### src/rtl/uart_bootloader_host_pkg.sv
// Shared bootloader protocol definitions:
// opcodes, sequencer states and the length width.
package bootloader_proto;

    localparam int LEN_W = 16;

    localparam logic [7:0] CMD_BOOT     = 8'h00;
    localparam logic [7:0] CMD_TRANSFER = 8'h01;

    typedef logic [LEN_W-1:0] len_t;

    typedef enum logic [3:0] {
        S_IDLE,
        S_BREAK,
        S_OPCODE,
        S_TXL,
        S_TXH,
        S_RXL,
        S_RXH,
        S_PAYLOAD,
        S_RESP
    } state_t;

    function automatic logic [7:0] op_byte(input logic op);
        return op ? CMD_TRANSFER : CMD_BOOT;
    endfunction

endpackage

### src/rtl/uart_bootloader_host_if.sv
// Host controller, payload/response streams and UART
// byte channels of the bootloader host, bundled.
interface uart_bootloader_host_if;
    import bootloader_proto::*;

    logic       cmd_valid;
    logic       cmd_ready;
    logic       cmd_op;
    len_t       cmd_tx_len;
    len_t       cmd_rx_len;
    logic       abort;

    logic       wr_valid;
    logic       wr_ready;
    logic [7:0] wr_data;

    logic       rd_valid;
    logic       rd_ready;
    logic [7:0] rd_data;

    logic       uart_tx_valid;
    logic       uart_tx_ready;
    logic [7:0] uart_tx_data;

    logic       uart_rx_valid;
    logic       uart_rx_ready;
    logic [7:0] uart_rx_data;

    logic       tx_break;
    logic       busy;
    logic       done;
    logic       err;

    modport master (
        output cmd_valid, cmd_op, cmd_tx_len, cmd_rx_len, abort,
        output wr_valid, wr_data, rd_ready,
        output uart_tx_ready, uart_rx_valid, uart_rx_data,
        input  cmd_ready, wr_ready, rd_valid, rd_data,
        input  uart_tx_valid, uart_tx_data, uart_rx_ready,
        input  tx_break, busy, done, err
    );

    modport slave (
        input  cmd_valid, cmd_op, cmd_tx_len, cmd_rx_len, abort,
        input  wr_valid, wr_data, rd_ready,
        input  uart_tx_ready, uart_rx_valid, uart_rx_data,
        output cmd_ready, wr_ready, rd_valid, rd_data,
        output uart_tx_valid, uart_tx_data, uart_rx_ready,
        output tx_break, busy, done, err
    );

endinterface

### src/rtl/uart_bootloader_host_break_gen.sv
// Line break generator: BREAK_CYCLES of low line followed
// by a 2*BREAK_CYCLES idle guard, busy for the whole span.
module break_gen #(
    parameter int unsigned BREAK_CYCLES = 2083
) (
    input  logic clk,
    input  logic rst,
    input  logic i_start,
    output logic o_busy,
    output logic o_break
);
    localparam logic [31:0] LAST_BRK = 32'(BREAK_CYCLES - 1);
    localparam logic [31:0] LAST_ALL = 32'(3 * BREAK_CYCLES - 1);

    logic [31:0] r_cnt;
    logic        r_busy;
    logic        r_brk;

    // Count out break then guard; a new start restarts the sequence.
    always_ff @(posedge clk) begin
        if (rst) begin
            r_cnt  <= '0;
            r_busy <= 1'b0;
            r_brk  <= 1'b0;
        end else if (i_start) begin
            r_cnt  <= '0;
            r_busy <= 1'b1;
            r_brk  <= 1'b1;
        end else if (r_busy) begin
            if (r_cnt == LAST_ALL) begin
                r_cnt  <= '0;
                r_busy <= 1'b0;
                r_brk  <= 1'b0;
            end else begin
                r_cnt <= r_cnt + 32'd1;
                if (r_cnt == LAST_BRK) r_brk <= 1'b0;
            end
        end
    end

    assign o_busy  = r_busy;
    assign o_break = r_brk;

endmodule

### src/rtl/uart_bootloader_host.sv
// Host-side UART bootloader initiator: break, opcode, lengths,
// payload pass-through and response collection with timeout.
module uart_bootloader_host
    import bootloader_proto::*;
#(
    parameter int CLK_FREQ           = 12000000,
    parameter int UART_BAUDRATE      = 115200,
    parameter int BREAK_BITS         = 20,
    parameter int RESP_TIMEOUT_BYTES = 64
) (
    input  logic                  clk,
    input  logic                  rst,
    uart_bootloader_host_if.slave bus
);
    localparam longint BRK_L =
        64'(BREAK_BITS) * 64'(CLK_FREQ) / 64'(UART_BAUDRATE);
    localparam longint TMO_L =
        64'(RESP_TIMEOUT_BYTES) * 64'(10) * 64'(CLK_FREQ) / 64'(UART_BAUDRATE);
    localparam logic [31:0] BREAK_CYCLES   = BRK_L[31:0];
    localparam logic [31:0] TIMEOUT_CYCLES = TMO_L[31:0];

    state_t      r_state;
    logic        r_op;
    len_t        r_tx_len;
    len_t        r_rx_len;
    len_t        r_cnt;
    logic [31:0] r_tmo;
    logic        r_ret_idle;

    logic        w_tx_valid;
    logic [7:0]  w_tx_data;
    logic        w_wr_ready;
    logic        w_rd_valid;
    logic [7:0]  w_rd_data;
    logic        w_rx_ready;

    logic        w_accept;
    logic        w_reject;
    logic        w_abort;
    logic        w_tx_hs;
    logic        w_rd_hs;
    logic        w_tx_last;
    logic        w_rx_last;
    logic        w_tmo_hit;
    logic        w_bg_start;
    logic        w_bg_busy;
    logic        w_break;
    logic        w_done;
    logic        w_err;

    assign w_accept  = (r_state == S_IDLE) && bus.cmd_valid;
    assign w_reject  = w_accept && bus.cmd_op &&
                       ((bus.cmd_tx_len == '0) || (bus.cmd_rx_len == '0));
    assign w_abort   = bus.abort && (r_state != S_IDLE);
    assign w_tx_hs   = w_tx_valid && bus.uart_tx_ready;
    assign w_rd_hs   = (r_state == S_RESP) && bus.uart_rx_valid && bus.rd_ready;
    assign w_tx_last = (r_cnt == r_tx_len - 16'd1);
    assign w_rx_last = (r_cnt == r_rx_len - 16'd1);
    assign w_tmo_hit = (r_state == S_RESP) && !bus.uart_rx_valid &&
                       (r_tmo == TIMEOUT_CYCLES);
    assign w_bg_start = (w_accept && !w_reject) || w_abort || w_tmo_hit;

    // An abort cancels the command, so it also suppresses its done/err.
    assign w_done = !w_abort &&
                    (((r_state == S_OPCODE) && w_tx_hs && !r_op) ||
                     (w_rd_hs && w_rx_last));
    assign w_err  = w_reject || (w_tmo_hit && !w_abort);

    break_gen #(
        .BREAK_CYCLES(BREAK_CYCLES)
    ) u_break (
        .clk     (clk),
        .rst     (rst),
        .i_start (w_bg_start),
        .o_busy  (w_bg_busy),
        .o_break (w_break)
    );

    // Byte-channel muxing: header bytes from registers, streams pass through.
    always_comb begin
        w_tx_valid = 1'b0;
        w_tx_data  = 8'h00;
        w_wr_ready = 1'b0;
        w_rd_valid = 1'b0;
        w_rd_data  = 8'h00;
        w_rx_ready = 1'b1;
        unique case (r_state)
            S_OPCODE: begin
                w_tx_valid = 1'b1;
                w_tx_data  = op_byte(r_op);
            end
            S_TXL: begin
                w_tx_valid = 1'b1;
                w_tx_data  = r_tx_len[7:0];
            end
            S_TXH: begin
                w_tx_valid = 1'b1;
                w_tx_data  = r_tx_len[15:8];
            end
            S_RXL: begin
                w_tx_valid = 1'b1;
                w_tx_data  = r_rx_len[7:0];
            end
            S_RXH: begin
                w_tx_valid = 1'b1;
                w_tx_data  = r_rx_len[15:8];
            end
            S_PAYLOAD: begin
                w_tx_valid = bus.wr_valid;
                w_tx_data  = bus.wr_data;
                w_wr_ready = bus.uart_tx_ready;
            end
            S_RESP: begin
                w_rd_valid = bus.uart_rx_valid;
                w_rd_data  = bus.uart_rx_data;
                w_rx_ready = bus.rd_ready;
            end
            default: ;
        endcase
    end

    // Sequencer: break, opcode, lengths, payload, response; abort overrides.
    always_ff @(posedge clk) begin
        if (rst) begin
            r_state    <= S_IDLE;
            r_op       <= 1'b0;
            r_tx_len   <= '0;
            r_rx_len   <= '0;
            r_cnt      <= '0;
            r_tmo      <= '0;
            r_ret_idle <= 1'b0;
        end else begin
            unique case (r_state)
                S_IDLE: begin
                    if (w_accept) begin
                        r_op       <= bus.cmd_op;
                        r_tx_len   <= bus.cmd_tx_len;
                        r_rx_len   <= bus.cmd_rx_len;
                        r_cnt      <= '0;
                        r_ret_idle <= 1'b0;
                        if (!w_reject) r_state <= S_BREAK;
                    end
                end
                S_BREAK: begin
                    if (!w_bg_busy)
                        r_state <= r_ret_idle ? S_IDLE : S_OPCODE;
                end
                S_OPCODE: begin
                    if (w_tx_hs) r_state <= r_op ? S_TXL : S_IDLE;
                end
                S_TXL: if (w_tx_hs) r_state <= S_TXH;
                S_TXH: if (w_tx_hs) r_state <= S_RXL;
                S_RXL: if (w_tx_hs) r_state <= S_RXH;
                S_RXH: begin
                    if (w_tx_hs) begin
                        r_cnt   <= '0;
                        r_state <= S_PAYLOAD;
                    end
                end
                S_PAYLOAD: begin
                    if (w_tx_hs) begin
                        if (w_tx_last) begin
                            r_cnt   <= '0;
                            r_tmo   <= '0;
                            r_state <= S_RESP;
                        end else begin
                            r_cnt <= r_cnt + 16'd1;
                        end
                    end
                end
                S_RESP: begin
                    r_tmo <= bus.uart_rx_valid ? 32'd0 : r_tmo + 32'd1;
                    if (w_rd_hs) begin
                        if (w_rx_last) r_state <= S_IDLE;
                        else           r_cnt   <= r_cnt + 16'd1;
                    end else if (w_tmo_hit) begin
                        r_state    <= S_BREAK;
                        r_ret_idle <= 1'b1;
                    end
                end
                default: r_state <= S_IDLE;
            endcase
            if (w_abort) begin
                r_state    <= S_BREAK;
                r_ret_idle <= 1'b1;
            end
        end
    end

    assign bus.cmd_ready     = (r_state == S_IDLE);
    assign bus.busy          = (r_state != S_IDLE);
    assign bus.done          = w_done;
    assign bus.err           = w_err;
    assign bus.tx_break      = w_break;
    assign bus.wr_ready      = w_wr_ready;
    assign bus.rd_valid      = w_rd_valid;
    assign bus.rd_data       = w_rd_data;
    assign bus.uart_tx_valid = w_tx_valid;
    assign bus.uart_tx_data  = w_tx_data;
    assign bus.uart_rx_ready = w_rx_ready;

endmodule
### src/flat_wrapper.sv
// flat-port wrapper written by rule: the top's interface ports become plain ports
module uart_bootloader_host_flat import bootloader_proto::*;
#(
    parameter int CLK_FREQ           = 12000000,
    parameter int UART_BAUDRATE      = 115200,
    parameter int BREAK_BITS         = 20,
    parameter int RESP_TIMEOUT_BYTES = 64
)
  (clk, rst, bus_cmd_valid, bus_cmd_op, bus_cmd_tx_len, bus_cmd_rx_len, bus_abort, bus_wr_valid, bus_wr_data, bus_rd_ready, bus_uart_tx_ready, bus_uart_rx_valid, bus_uart_rx_data, bus_cmd_ready, bus_wr_ready, bus_rd_valid, bus_rd_data, bus_uart_tx_valid, bus_uart_tx_data, bus_uart_rx_ready, bus_tx_break, bus_busy, bus_done, bus_err);
  uart_bootloader_host_if bus_i ();
  input  logic clk;
  input  logic rst;
  input wire logic [$bits(bus_i.cmd_valid)-1:0] bus_cmd_valid;
  input wire logic [$bits(bus_i.cmd_op)-1:0] bus_cmd_op;
  input wire logic [$bits(bus_i.cmd_tx_len)-1:0] bus_cmd_tx_len;
  input wire logic [$bits(bus_i.cmd_rx_len)-1:0] bus_cmd_rx_len;
  input wire logic [$bits(bus_i.abort)-1:0] bus_abort;
  input wire logic [$bits(bus_i.wr_valid)-1:0] bus_wr_valid;
  input wire logic [$bits(bus_i.wr_data)-1:0] bus_wr_data;
  input wire logic [$bits(bus_i.rd_ready)-1:0] bus_rd_ready;
  input wire logic [$bits(bus_i.uart_tx_ready)-1:0] bus_uart_tx_ready;
  input wire logic [$bits(bus_i.uart_rx_valid)-1:0] bus_uart_rx_valid;
  input wire logic [$bits(bus_i.uart_rx_data)-1:0] bus_uart_rx_data;
  output wire logic [$bits(bus_i.cmd_ready)-1:0] bus_cmd_ready;
  output wire logic [$bits(bus_i.wr_ready)-1:0] bus_wr_ready;
  output wire logic [$bits(bus_i.rd_valid)-1:0] bus_rd_valid;
  output wire logic [$bits(bus_i.rd_data)-1:0] bus_rd_data;
  output wire logic [$bits(bus_i.uart_tx_valid)-1:0] bus_uart_tx_valid;
  output wire logic [$bits(bus_i.uart_tx_data)-1:0] bus_uart_tx_data;
  output wire logic [$bits(bus_i.uart_rx_ready)-1:0] bus_uart_rx_ready;
  output wire logic [$bits(bus_i.tx_break)-1:0] bus_tx_break;
  output wire logic [$bits(bus_i.busy)-1:0] bus_busy;
  output wire logic [$bits(bus_i.done)-1:0] bus_done;
  output wire logic [$bits(bus_i.err)-1:0] bus_err;
  assign bus_i.cmd_valid = bus_cmd_valid;
  assign bus_i.cmd_op = bus_cmd_op;
  assign bus_i.cmd_tx_len = bus_cmd_tx_len;
  assign bus_i.cmd_rx_len = bus_cmd_rx_len;
  assign bus_i.abort = bus_abort;
  assign bus_i.wr_valid = bus_wr_valid;
  assign bus_i.wr_data = bus_wr_data;
  assign bus_i.rd_ready = bus_rd_ready;
  assign bus_i.uart_tx_ready = bus_uart_tx_ready;
  assign bus_i.uart_rx_valid = bus_uart_rx_valid;
  assign bus_i.uart_rx_data = bus_uart_rx_data;
  assign bus_cmd_ready = bus_i.cmd_ready;
  assign bus_wr_ready = bus_i.wr_ready;
  assign bus_rd_valid = bus_i.rd_valid;
  assign bus_rd_data = bus_i.rd_data;
  assign bus_uart_tx_valid = bus_i.uart_tx_valid;
  assign bus_uart_tx_data = bus_i.uart_tx_data;
  assign bus_uart_rx_ready = bus_i.uart_rx_ready;
  assign bus_tx_break = bus_i.tx_break;
  assign bus_busy = bus_i.busy;
  assign bus_done = bus_i.done;
  assign bus_err = bus_i.err;
  uart_bootloader_host #(.CLK_FREQ(CLK_FREQ), .UART_BAUDRATE(UART_BAUDRATE), .BREAK_BITS(BREAK_BITS), .RESP_TIMEOUT_BYTES(RESP_TIMEOUT_BYTES)) u_core (.clk(clk), .rst(rst), .bus(bus_i));
endmodule
### config.mk
export PLATFORM = ihp-sg13g2
export DESIGN_NAME = uart_bootloader_host_flat
export DESIGN_NICKNAME = d
export VERILOG_FILES = /design/src/rtl/uart_bootloader_host_pkg.sv /design/src/rtl/uart_bootloader_host_if.sv /design/src/rtl/uart_bootloader_host_break_gen.sv /design/src/rtl/uart_bootloader_host.sv /design/src/flat_wrapper.sv
export SDC_FILE = /design/constraint.sdc
export NUM_CORES = 1
export LEC_CHECK = 0
export BUFFER_PORTS_ARGS = -buffer_cell sg13g2_buf_2
export CORE_ASPECT_RATIO = 0.7
export CORE_MARGIN = 22
export CORE_UTILIZATION = 61
export CTS_CLUSTER_SIZE = 6
export DETAILED_ROUTE_END_ITERATION = 10
export HOLD_SLACK_MARGIN = 0.03
export PLACE_DENSITY = 0.83
export SYNTH_ARGS = -nofsm -noshare
export SYNTH_HDL_FRONTEND = slang
export SYNTH_SLANG_ARGS = --single-unit
### constraint.sdc
create_clock -name clk -period 2.2 [get_ports clk]
set_input_delay 0.44 -clock clk [delete_from_list [all_inputs] [get_ports clk]]
set_output_delay 0.44 -clock clk [all_outputs]
set_load 0.005 [all_outputs]
Word-level counts from Yosys, hierarchy flattened --
Cells that the tools add are included.
Storage, ports and cells: input bits 57, logic and storage cells 148, register bits after elaboration 120, output and inout bits 25
Cells by class: reduce and logical (&&, ||, !) cells 43, mux-type cells 48, add/sub/neg operators 5, eq/ne operators 41
Operators by type and width (count):
- $mux 32 | 4
- $mux 16 | 6
- $add 32x1->32 const B | 2
- $pmux 16 s4 | 1
- $pmux 32 s2 | 1
- $mux 4 | 13
- $pmux 8 s6 | 1
- $pmux 4 s9 | 1
- $eq 16x16->1 | 2
- $eq 32x12->1 const B | 1
- $eq 32x13->1 const B | 1
- $eq 32x17->1 const B | 1
- $logic_not 16->1 | 2
- $sub 16x1->16 const B | 2
- $ne 3x1->1 const B | 10
- $reduce_and 12->1 | 2
- $ne 2x1->1 const B | 9
- $add 16x1->16 const B | 1
- $eq 4x3->1 const B | 4
- $mux 1 | 16
- $logic_and 1x1->1 | 15
- $eq 4x2->1 const B | 2
- $mux 8 | 1
- $reduce_bool 4->1 | 2
- 20 further kinds | 37

Logic depth before layout (Yosys ltp) --
Gate-level depths: netlist of the first run.
depth in word-level cells 10, depth in mapped cells 13, mapped depth without buffers 8

Hierarchy --
A second synthesis of the first run with hierarchy kept.
Unflattened totals: cells, all modules 983, area, all modules 14416.2 um^2
Modules (own cells, without submodules):
- uart_bootloader_host | sequential area each 4213.0 um^2, times used 1, cells an instance 791, area each 11148.5 um^2
- break_gen | sequential area each 1665.6 um^2, times used 1, cells an instance 192, area each 3267.7 um^2

Worst setup path before layout of the first run --
OpenSTA, ideal clock, no wires.
path type reg2out, start point register u_core.r_rx_len[1], end point output bus_done, data required time 1.760 ns, stages on the path, launching flop included 10, arrival 1.307 ns, slack 0.453 ns, path buffers 2, path through dfrbpq_1 > buf_2 > or4_1 > buf_2 > nor3_1 > nand3_1 > mux2_1 > nor4_1 > nand4_1 > a21oi_1
Between the ends: longest elaborated chain between the ends 5
Ends and longest elaborated chain:
- from (decl) | RTL line uart_bootloader_host.sv:25 | len_t r_rx_len;
- from (signal assigned) | RTL line uart_bootloader_host.sv:138 | r_rx_len <= bus.cmd_rx_len;
- $sub 16x1->16 | RTL line uart_bootloader_host.sv:58 | assign w_rx_last = (r_cnt == r_rx_len - 16'd1);
- $eq 16x16->1 | RTL line uart_bootloader_host.sv:58
- $logic_and 1x1->1 | RTL line uart_bootloader_host.sv:66 | (w_rd_hs && w_rx_last));
- $logic_or 1x1->1 | RTL line uart_bootloader_host.sv:65 | (((r_state == S_OPCODE) && w_tx_hs && !r_op) ||
- $logic_and 1x1->1 | RTL line uart_bootloader_host.sv:64 | assign w_done = !w_abort &&
- to (decl) | RTL line flat_wrapper.sv:33 | output wire logic [$bits(bus_i.done)-1:0] bus_done;
No other way between the ends.

Worst setup path after layout of the first run --
start point register u_core.r_rx_len[5], end point output bus_done
Same word-level chain as after synthesis.

==> key figures, run 1 <==
Outcome
  • Status: finished with violations
  • Violated checks: max-fanout violations, negative setup slack

Die
  • Die area: 0.0403 sq mm
  • Die Wd: 231 um
  • Tapcell Cnt: 0
  • IO Count: 82
  • Core footprint: 0.0239 sq mm
  • Num rows: 34
  • Initial core utilization: 62.2%
  • Die Y: 175 um

Timing
  • RSZ-0062 raised after global routing: yes
  • Tcrit/Tclk final: 101%
  • Setup Skew: 0.00994 ns
  • Fin crit period: 2.22 ns
  • Actual slew at the worst max-slew pin: 0.395 ns
  • PnR worst setup slack: -0.0212 ns
  • Fmax: 450 MHz
  • Final Max Tran Viols: 0
  • Max-fanout violation count: 1
  • Final Hold Fails: 0
  • Final Setup Violations: 1
  • Worst rel slew slack: 84.3%
  • Hold WS: 0.252 ns

Routing
  • Post-DRT Antenna Nets: 0
  • Iter 0 DRT Violations: 460
  • Detailed-router iteration count before antenna repair: 5
  • Wire per inst: 25.2 um
  • DRC Markers: 0
  • WL final: 32500 um
  • Vias: 7952
  • Vias per cell: 6.17

CTS
  • Num CTS Buffers: 49
  • Clk buf depth: 3
  • Clock sink count: 120
  • Hold Buf Count CTS: 0
  • Clock Latency Late Sink: 0.37 ns
  • Max H-tree Level: 5
  • CTS tree: built
  • Clk root buf: buf_8
  • Register clock-pin slew on the reported worst setup and hold paths: 0.02 ns

Global route
  • Gr usage total: 10.5%
  • Vias in the first global route: 7864
  • First-pass GRT wire length: 50100 um
  • Final global-route overflow total: 0
  • Initial antenna violation count: 0
  • Largest net degree at the start of global routing: 17

Layout
  • Nets: 1339
  • Cell area after layout: 0.0178 sq mm
  • Inserted Diodes: 0
  • Area grow syn2layout: 19.7%
  • Most common cell after layout, fill and taps aside: tiehi
  • Non-Filler Instances: 1288
  • Most frequent cells in the layout: tiehi, dfrbpq_1, nand2_1
  • Share of cells above drive strength 1: 13.0%

Min path
  • Hold Path Class: input port to flop

Synthesis
  • Cell area after synthesis: 0.0149 sq mm
  • Synth top area share: 39.5%
  • Cells after Synth: 1041
  • Syn. warnings: 1
  • Avg Inst Size Synth: 14.3 sq um
  • Sequential share of the synthesized area: 39.5%
  • Top cells by area, synth: dfrbpq_1, nand2_1, a21oi_1
  • Area leader, netlist: dfrbpq_1
  • Synth unique cells: 36
  • FF+latch count, synth: 120

Power
  • Peak VDD IR: 7.88 mV
  • PD cells: 473 mW/mm^2
  • Leakage power: 0.485 uW
  • Design Power: 8430 uW

Placed design
  • DP Worst Slack: 0.0731 ns
  • RD Place Congestion: 0.582
  • HPWL Detailed: 24600 um
  • Number of port buffers: 81
  • Placed Cells: 1214
  • Placement Cell Area: 0.0160 sq mm

Setup path
  • Critical path launch point type: flop
  • Max incr delay on CP: 0.26 ns
  • Top Family by Delay on Critical Path: simple AND/OR/NAND/NOR gates
  • Arrival @ worst endpoint: 1.78 ns
  • Slowest cell on the critical path: nor4_2
  • Cells along the critical path: buf_1 > nor4_2 > a21oi_1 > o21ai_1 > nand3_1 > nand4_1 > buf_2 > a21oi_2 > buf_2
  • Worst path required time: 1.76 ns
  • Worst path bufs/invs: 3
  • Most used cell, CP: buf_2
  • Worst Setup End Kind: output port
  • Worst Path Max Fanout: 6
  • CP Class: flop to output port

Flow run
  • Max-cap violations: 0
-- logic make-up (layout without fill, tap and decap cells) --
group,Yosys count,in the layout,share of synthesized area [%]
muxes,22,22,2.68
buffers and inverters,150,278,8.53
xor gates and xnor gates,59,59,5.76
and+or+nand+nor,484,484,30.2
AOI/OAI and AO/OA,205,205,13.3
other,1,120,0.0488
DFF,120,120,39.5
-- metal layers --
metal   up-vias  GRT usage [%]  wire [um]
Metal1     4054              -          -
Metal2     3542           22.7      14500
Metal3      338           19.0      16100
Metal4       18          0.383       1640
Metal5        -          0.229        241
-- tightest hold or removal path: stages --
cell	delay, ns
buf_2	0.06
nand2_1	0.03
a21oi_1	0.05
-- worst paths after layout --
| kind | from | slack (ns) | cells after the start | end |
|---|---|---|---|---|
| max | u_core.r_rx_len[5] | -0.02 | 9 | bus_done |
| min | bus_cmd_tx_len[6] | 0.25 | 3 | u_core.r_tx_len[6] |
| max reg2reg | u_core.r_rx_len[8] | 0.09 | 11 | u_core.r_cnt[1] |
| min reg2reg | u_core.r_tmo[6] | 0.31 | 2 | u_core.r_tmo[6] |
-- metrics by stage --
stage	TNS (ns)	util, %
2_1_floorplan	0	-
3_3_place_gp	0	66.9
3_5_place_dp	0	66.9
4_1_cts	-0.0578	73.8
5_1_grt	-0.200	74.4
6_report	-0.0212	74.4
-- what timing repair did --
action | in CTS | in global routing
pin swaps | 6 | 11
endpoints found under the setup margin | 2 | 42
gates resized for setup | 10 | 12
endpoints found under the hold margin | 0 | 0
setup buffers | 4 | 13
-- synth_stat cells (all sizes together) --
library cell  count
or4              10
or3              18
a21o              6
nor2b            25
a22oi            32
nor3             29
or2               6
tiehi             1
and4              8
nand3            41
nor2             94
dfrbpq          120
buf             101
xor2             33
inv              49
nor4             36
xnor2            26
and2             26
a21oi            86
nand2b           10
o21ai            75
nand4            36
a221oi            6
nand2           116
nand3b           16
and3             13
mux2             22
-- flip-flops by register name, summed over array words and instances, names as in the netlist --
| register | flops |
|---|---|
| u_core.r_state | 4 |
| u_core.u_break.o_busy | 1 |
| u_core.r_rx_len | 16 |
| u_core.r_cnt | 16 |
| u_core.r_tx_len | 16 |
| u_core.r_op | 1 |
| u_core.u_break.r_cnt | 32 |
| u_core.u_break.o_break | 1 |
| u_core.r_ret_idle | 1 |
| u_core.r_tmo | 32 |
-- area by class of cell --
cell class	instances	area, sq um
clock buffers	49	1500
inverters	49	267
fillers	1094	6120
tie cells	120	871
repair buffers	172	1430
multi-input cells	770	7810
clock inverters	8	43.5
flip-flops and latches	120	5880
-- power breakdown --
part / total, uW / internal [uW] / switching (uW)
sequential: 3390 / 3220 / 178
combinational: 2010 / 824 / 1190
clock: 3030 / 2160 / 864
total: 8430 / 6200 / 2230
Power figures use the tool's default switching activity.
==> run 2: changes to the inputs <==
--- a/config.mk
+++ b/config.mk
@@ -6,13 +6,16 @@
 export NUM_CORES = 1
 export LEC_CHECK = 0
 export BUFFER_PORTS_ARGS = -buffer_cell sg13g2_buf_2
+export CAP_MARGIN = 20
 export CORE_ASPECT_RATIO = 0.7
 export CORE_MARGIN = 22
 export CORE_UTILIZATION = 61
 export CTS_CLUSTER_SIZE = 6
 export DETAILED_ROUTE_END_ITERATION = 10
 export HOLD_SLACK_MARGIN = 0.03
+export MAX_ROUTING_LAYER = Metal4
 export PLACE_DENSITY = 0.83
+export SETUP_SLACK_MARGIN = 0.4
 export SYNTH_ARGS = -nofsm -noshare
 export SYNTH_HDL_FRONTEND = slang
 export SYNTH_SLANG_ARGS = --single-unit
==> run 2 against run 1 <==
The run still ends with max-fanout violations, negative setup slack unresolved; sequential cell count is the same; non-clock buffer count grew 80; setup slack lost 0.017 ns; critical path depth grew 1; fmax shrank 0.75%; hold slack lost 0.0044 ns; critical path type unchanged; largest power group unchanged.
==> key figures, run 2 (synthesis gave the netlist of run 1 again) <==
Outcome
  • Status: finished with violations
  • Violated checks: max-fanout violations, negative setup slack

Setup path
  • Crit path depth: 10 (+1)
  • Critical path launch point type: flop
  • Max incr delay on CP: 0.29 ns (+0.03 ns)
  • CP Class: flop to output port
  • Most used cell, CP: buf_2
  • Worst Path Max Fanout: 6 (unchanged)
  • Worst path bufs/invs: 3 (unchanged)
  • Cell count of the worst reg-to-reg path: 12 (+1)
  • Worst Setup End Kind: output port
  • Worst path required time: 1.76 ns (about the same)
  • Cells along the critical path: or4_1 > buf_8 > xnor2_1 > nor2_2 > nand2_1 > nor4_2 > nand4_1 > buf_2 > a21oi_2 > buf_2
  • Arrival @ worst endpoint: 1.80 ns (+0.02 ns)
  • Slowest cell on the critical path: or4_1
  • Top Family by Delay on Critical Path: simple AND/OR/NAND/NOR gates

CTS
  • Clk buf depth: 3 (unchanged)
  • Clock sink count: 120 (unchanged)
  • Hold Buf Count CTS: 0 (unchanged)
  • CTS tree: built
  • Num CTS Buffers: 49 (unchanged)
  • Max H-tree Level: 5 (unchanged)
  • Clk root buf: buf_8
  • Clock Latency Late Sink: 0.37 ns (about the same)
  • Register clock-pin slew on the reported worst setup and hold paths: 0.02 ns (about the same)

Flow run
  • Max-cap violations: 0 (unchanged)

Die
  • Num rows: 34 (unchanged)
  • Die Wd: 231 um (unchanged)
  • Initial core utilization: 62.2% (unchanged)
  • IO Count: 82 (unchanged)
  • Core footprint: 0.0239 sq mm (unchanged)
  • Die area: 0.0403 sq mm (unchanged)
  • Tapcell Cnt: 0 (unchanged)
  • Die Y: 175 um (unchanged)

Routing
  • Post-DRT Antenna Nets: 0 (unchanged)
  • DRC Markers: 0 (unchanged)
  • Detailed-router iteration count before antenna repair: 5 (unchanged)
  • Iter 0 DRT Violations: 659 (+43%)
  • WL final: 36000 um (+11%)
  • Vias: 8528 (+7.2%)
  • Vias per cell: 6.23 (+0.97%)
  • Wire per inst: 26.3 um (+4.2%)

Layout
  • Area grow syn2layout: 28.6%
  • # fillers: 928 (-15%)
  • Nets: 1419 (+6.0%)
  • FF+latch area: 0.00592 sq mm (+0.62%)
  • Share of cells above drive strength 1: 20.7% (+7.7 points)
  • Leading registers by flop count: u_core.r_tmo x32, u_core.u_break.r_cnt x32
  • Inserted Diodes: 0 (unchanged)
  • Most frequent cells in the layout: tiehi, nand2_1, buf_2
  • Most common cell after layout, fill and taps aside: tiehi
  • Area of the multi-input gates: 0.00801 sq mm (+2.5%)

Placed design
  • Number of port buffers: 81 (unchanged)
  • HPWL Detailed: 24600 um (unchanged)
  • DP Worst Slack: 0.0731 ns (unchanged)
  • RD Place Congestion: 0.728 (+25%)

Global route
  • Gr usage total: 15.1% (+4.6 points)
  • First-pass GRT wire length: 52200 um (+4.1%)
  • Vias in the first global route: 8101 (+3.0%)
  • Initial antenna violation count: 0 (unchanged)
  • Final global-route overflow total: 0 (unchanged)
  • Largest net degree at the start of global routing: 17 (unchanged)

Power
  • Leakage power: 0.448 uW (-7.6%)
  • Design Power: 8980 uW (+6.5%)
  • PD cells: 469 mW/mm^2 (-0.84%)
  • Peak VDD IR: 6.31 mV (-20%)

Timing
  • Final Hold Fails: 0 (unchanged)
  • Setup Skew: 0.0111 ns (+0.00111 ns)
  • PnR worst setup slack: -0.0379 ns (-0.0167 ns)
  • Final Max Tran Viols: 0 (unchanged)
  • RSZ-0062 raised after global routing: yes
  • Max-fanout violation count: 1 (unchanged)
  • Fmax: 447 MHz (-0.75%)
  • Tcrit/Tclk final: 102% (+0.76 points)
  • Fin crit period: 2.24 ns (+0.0167 ns)
  • Hold WS: 0.248 ns (-0.00444 ns)
  • Actual slew at the worst max-slew pin: 0.361 ns (-0.0333 ns)
  • Final Setup Violations: 1 (unchanged)
  • Worst rel slew slack: 85.6% (+1.3 points)

Min path
  • Hold Path Class: input port to flop
  • Worst Hold Path Cells: 3 (unchanged)
run 2: cell types whose count changed in the layout (fill, tap and decap cells not counted), sizes merged:
cell / change
buf: +80
run 2: cell type report:
class                      instances  share of cell area (%)
multi-input combinational        770                    41.9
clock inverter                     8                   0.228
tie                              120                    4.55
sequential                       120                    31.0
clock buffer                      49                    7.86
timing repair buffer             252                    13.1
inverter                          49                    1.39
run 2: worst paths after layout:
path / start / end / slack [ns]
hold reg to reg: u_core.r_tmo[6] / u_core.r_tmo[6] / 0.32
setup reg to reg: u_core.r_tx_len[3] / u_core.r_tmo[29] / 0.23
hold / removal: bus_cmd_tx_len[6] / u_core.r_tx_len[6] / 0.25
setup / recovery: u_core.r_rx_len[1] / bus_done / -0.04
run 2: per-layer routing:
metal	vias up	wire length (um)	part of all wire, %	GRT usage, %
Metal1	4227	-	-	-
Metal2	3869	16700	46	24.1
Metal3	432	17300	48	19.7
Metal4	0	2020	5.6	0.241
Metal5	-	0	0	-
run 2: repair_timing:
| item | 4_1_cts | 5_1_grt |
|---|---|---|
| pin swaps | 23 | 68 |
| setup endpoints to repair | 104 | 102 |
| setup buffers | 45 | 52 |
| resized for setup | 45 | 113 |
run 2: where the power goes:
part,switching (uW),internal [uW]
sequential,177,3230
combinational,1370,1160
clock,875,2160
total,2430,6550
run 2: metrics by stage:
stage | setup TNS [ns] | std cells | utilization [%] | cell area (sq um)
after global placement | 0 | 1214 | 66.9 | 16000
after global routing | -0.176 | 1368 | 79.9 | 19100
after detailed placement | 0 | 1214 | 66.9 | 16000
after floorplan | 0 | 1160 | - | 15700
after CTS | -0.0549 | 1316 | 75.8 | 18200
final | -0.0379 | 1368 | 79.9 | 19100
run 2: worst min-delay path, delay by kind of cell:
family / cells / cell delay [ns]
buffers and inverters: 1 / 0.06
AO/OA/AOI/OAI: 1 / 0.05
AND/OR/NAND/NOR: 1 / 0.03
==> run 3: changes to the inputs <==
--- a/config.mk
+++ b/config.mk
@@ -8,7 +8,7 @@
 export BUFFER_PORTS_ARGS = -buffer_cell sg13g2_buf_2
 export CAP_MARGIN = 20
 export CORE_ASPECT_RATIO = 0.7
-export CORE_MARGIN = 22
+export CORE_MARGIN = 20
 export CORE_UTILIZATION = 61
 export CTS_CLUSTER_SIZE = 6
 export DETAILED_ROUTE_END_ITERATION = 10
==> constraint.sdc (replaced) <==
create_clock -name clk -period 2.5 [get_ports clk]
set_input_delay 0.5 -clock clk [delete_from_list [all_inputs] [get_ports clk]]
set_output_delay 0.5 -clock clk [all_outputs]
set_load 0.005 [all_outputs]
==> run 3 against run 2 <==
The run ends with max-fanout violations unresolved; clock power down 12%; utilization is 2.0 points lower; final cell count shrank 3.9%; critical endpoint is now u_core.r_state[0]; via count shrank 4.0%; routed wire length decreased by 5.6%; sequential share of layout area is 1.6 points higher; non-clock buffer count fell by 53; power decreased by 16%; cell area decreased by 5.4%; highest routed layer unchanged; critical path depth increased by 10.
==> key figures, run 3 (synthesis gave the netlist of run 1 again) <==
Placed design
  • Placed Cells: 1199 (-1.2%)
  • Placement Cell Area: 0.0159 sq mm (-0.70%)
  • HPWL Detailed: 24900 um (+1.2%)
  • Number of port buffers: 81 (unchanged)
  • RD Place Congestion: 0.712 (-2.1%)
  • DP Worst Slack: 0.244 ns (+0.171 ns)

Global route
  • Largest net degree at the start of global routing: 17 (unchanged)
  • Final global-route overflow total: 0 (unchanged)
  • Gr usage total: 15.8% (+0.70 points)
  • First-pass GRT wire length: 51700 um (-0.84%)
  • Initial antenna violation count: 0 (unchanged)
  • Vias in the first global route: 8047 (-0.67%)

Setup path
  • CP Class: flop to flop
  • Worst path bufs/invs: 12 (+9)
  • Reg-to-Reg Start: u_core.r_rx_len[1]
  • Cells along the critical path: or4_1 > buf_2 > nor4_2 > mux2_1 > o21ai_1 > nor4_2 > nand4_1 > buf_2 > buf_1 > buf_1 > buf_1 > buf_1 > buf_1 > buf_1 > buf_1 > buf_1 > buf_1 > buf_2 > a21oi_2 > mux2_1
  • Worst path required time: 2.74 ns (+0.98 ns)
  • Reg-to-Reg End: u_core.r_state[0]
  • Arrival @ worst endpoint: 2.61 ns (+0.81 ns)
  • Most used cell, CP: buf_1
  • Critical path launch point type: flop
  • Worst Setup End Kind: flop
  • Cell count of the worst reg-to-reg path: 20 (+8)
  • Reg2Reg Setup Slack: 0.14 ns (-0.09 ns)
  • Worst Path Max Fanout: 6 (unchanged)
  • Top Family by Delay on Critical Path: buffers and inverters
  • Slowest cell on the critical path: or4_1
  • Max incr delay on CP: 0.26 ns (-0.03 ns)

Layout
  • # fillers: 992 (+6.9%)
  • Share of cells above drive strength 1: 14.5% (-6.2 points)
  • Most frequent cells in the layout: tiehi, nand2_1, dfrbpq_1
  • Cell area after layout: 0.0181 sq mm (-5.4%)
  • Area of the multi-input gates: 0.00787 sq mm (-1.7%)
  • Area grow syn2layout: 21.7%
  • Leading registers by flop count: u_core.r_tmo x32, u_core.u_break.r_cnt x32
  • Most common cell after layout, fill and taps aside: tiehi
  • Nets: 1366 (-3.7%)
  • Inserted Diodes: 0 (unchanged)
  • Non-Filler Instances: 1315 (-3.9%)
  • FF+latch area: 0.00589 sq mm (-0.43%)

CTS
  • Register clock-pin slew on the reported worst setup and hold paths: 0.03 ns (about the same)
  • Clk buf depth: 3 (unchanged)
  • Clock Latency Late Sink: 0.37 ns (about the same)
  • Clock sink count: 120 (unchanged)
  • CTS tree: built
  • Num CTS Buffers: 49 (unchanged)
  • Max H-tree Level: 5 (unchanged)
  • Hold Buf Count CTS: 0 (unchanged)
  • Clk root buf: buf_8

Die
  • Core footprint: 0.0232 sq mm (-2.9%)
  • Die Wd: 227 um (-1.7%)
  • Initial core utilization: 64.0% (+1.9 points)
  • Tapcell Cnt: 0 (unchanged)
  • Num rows: 33 (-2.9%)
  • IO Count: 82 (unchanged)
  • Die Y: 171 um (-2.3%)
  • Die area: 0.0387 sq mm (-4.0%)

Routing
  • Iter 0 DRT Violations: 733 (+11%)
  • Vias: 8187 (-4.0%)
  • WL final: 34000 um (-5.6%)
  • DRC Markers: 0 (unchanged)
  • Wire per inst: 25.8 um (-1.8%)
  • Detailed-router iteration count before antenna repair: 5 (unchanged)
  • Post-DRT Antenna Nets: 0 (unchanged)
  • Vias per cell: 6.23 (-0.13%)

Outcome
  • Violated checks: max-fanout violations
  • Status: finished with violations

Power
  • Peak VDD IR: 19.7 mV (+210%)
  • PD cells: 418 mW/mm^2 (-11%)
  • Leakage power: 0.434 uW (-3.1%)

Flow run
  • Max-cap violations: 0 (unchanged)

Timing
  • Setup Skew: 0.0152 ns (+0.00411 ns)
  • Worst rel slew slack: 87.2% (+1.6 points)
  • Actual slew at the worst max-slew pin: 0.321 ns (-0.0402 ns)
  • RSZ-0062 raised after global routing: yes
  • PnR worst setup slack: 0.136 ns (+0.174 ns)
  • Final Hold Fails: 0 (unchanged)
  • Fmax: 423 MHz
  • Final Setup Violations: 0 (-1)
  • Tcrit/Tclk final: 94.6%
  • Max-fanout violation count: 1 (unchanged)
  • Fin crit period: 2.36 ns
  • Final Max Tran Viols: 0 (unchanged)

Min path
  • Hold endpoint: u_core.r_tx_len[10]
  • Hold Path Class: input port to flop
  • Hold Startpoint: bus_cmd_tx_len[10]
  • Worst Hold Path Cells: 3 (unchanged)
[run 3: cell types whose count changed in the layout (fill, tap and decap cells not counted), sizes merged]
cell  change
buf      -53
[run 3: worst reg2reg max path, delay by kind of cell (launching register included)]
| family | cells | stage delay (ns) |
|---|---|---|
| AO/OA/AOI/OAI | 2 | 0.19 |
| buffers and inverters | 12 | 0.85 |
| flip-flops | 1 | 0.20 |
| multiplexers | 2 | 0.34 |
| AND/OR/NAND/NOR | 4 | 0.63 |
[run 3: power by group]
group / total [uW] / switching (uW) / internal, uW
combinational: 1880 / 1100 / 773
sequential: 3000 / 168 / 2840
clock: 2680 / 777 / 1900
total: 7560 / 2050 / 5510
[run 3: layout make-up]
class,count,area share [%]
clock inverter,8,0.241
multi-input combinational,770,43.5
tie,120,4.81
clock buffer,49,8.31
inverter,49,1.47
sequential,120,32.6
timing repair buffer,199,9.11
[run 3: stage by stage]
stage / hold slack [ns] / utilization (%) / setup TNS [ns] / total power, uW
4_1_cts: 0.290 / 76.9 / 0 / 7380
6_report: 0.304 / 77.9 / 0 / 7560
3_3_place_gp: 0.305 / 68.4 / 0 / 4530
2_1_floorplan: 0.285 / - / 0 / 4210
5_1_grt: 0.258 / 77.9 / -0.00642 / 7810
3_5_place_dp: 0.293 / 68.4 / 0 / 4570
[run 3: worst max-delay path by stage]
| stage | endpoint | slack, ns | start | cells after the start |
|---|---|---|---|---|
| finish | u_core.r_state[0] | 0.14 | u_core.r_rx_len[1] | 20 |
| global route | u_core.r_state[0] | -0.006 | u_core.r_rx_len[1] | 19 |
| CTS | u_core.r_state[0] | 0.23 | u_core.r_rx_len[0] | 20 |
| detailed placement | bus_done | 0.24 | u_core.r_rx_len[1] | 8 |
| global placement | bus_done | 0.31 | u_core.r_rx_len[1] | 8 |
| floorplan | bus_done | 0.69 | u_core.r_rx_len[1] | 9 |
[run 3: repair_timing]
item | CTS | global route
endpoints found under the setup margin | 49 | 68
gates resized for setup | 31 | 13
setup buffers | 36 | 23
pin swaps | 16 | 19
[run 3: per-layer routing]
metal	share of wire [%]	routed length (um)	GRT usage (%)	vias to the layer above
Metal1	-	-	-	4107
Metal2	46	15500	25.6	3698
Metal3	49	16600	20.4	382
Metal4	5.4	1840	0.116	0
Metal5	0	0	-	-
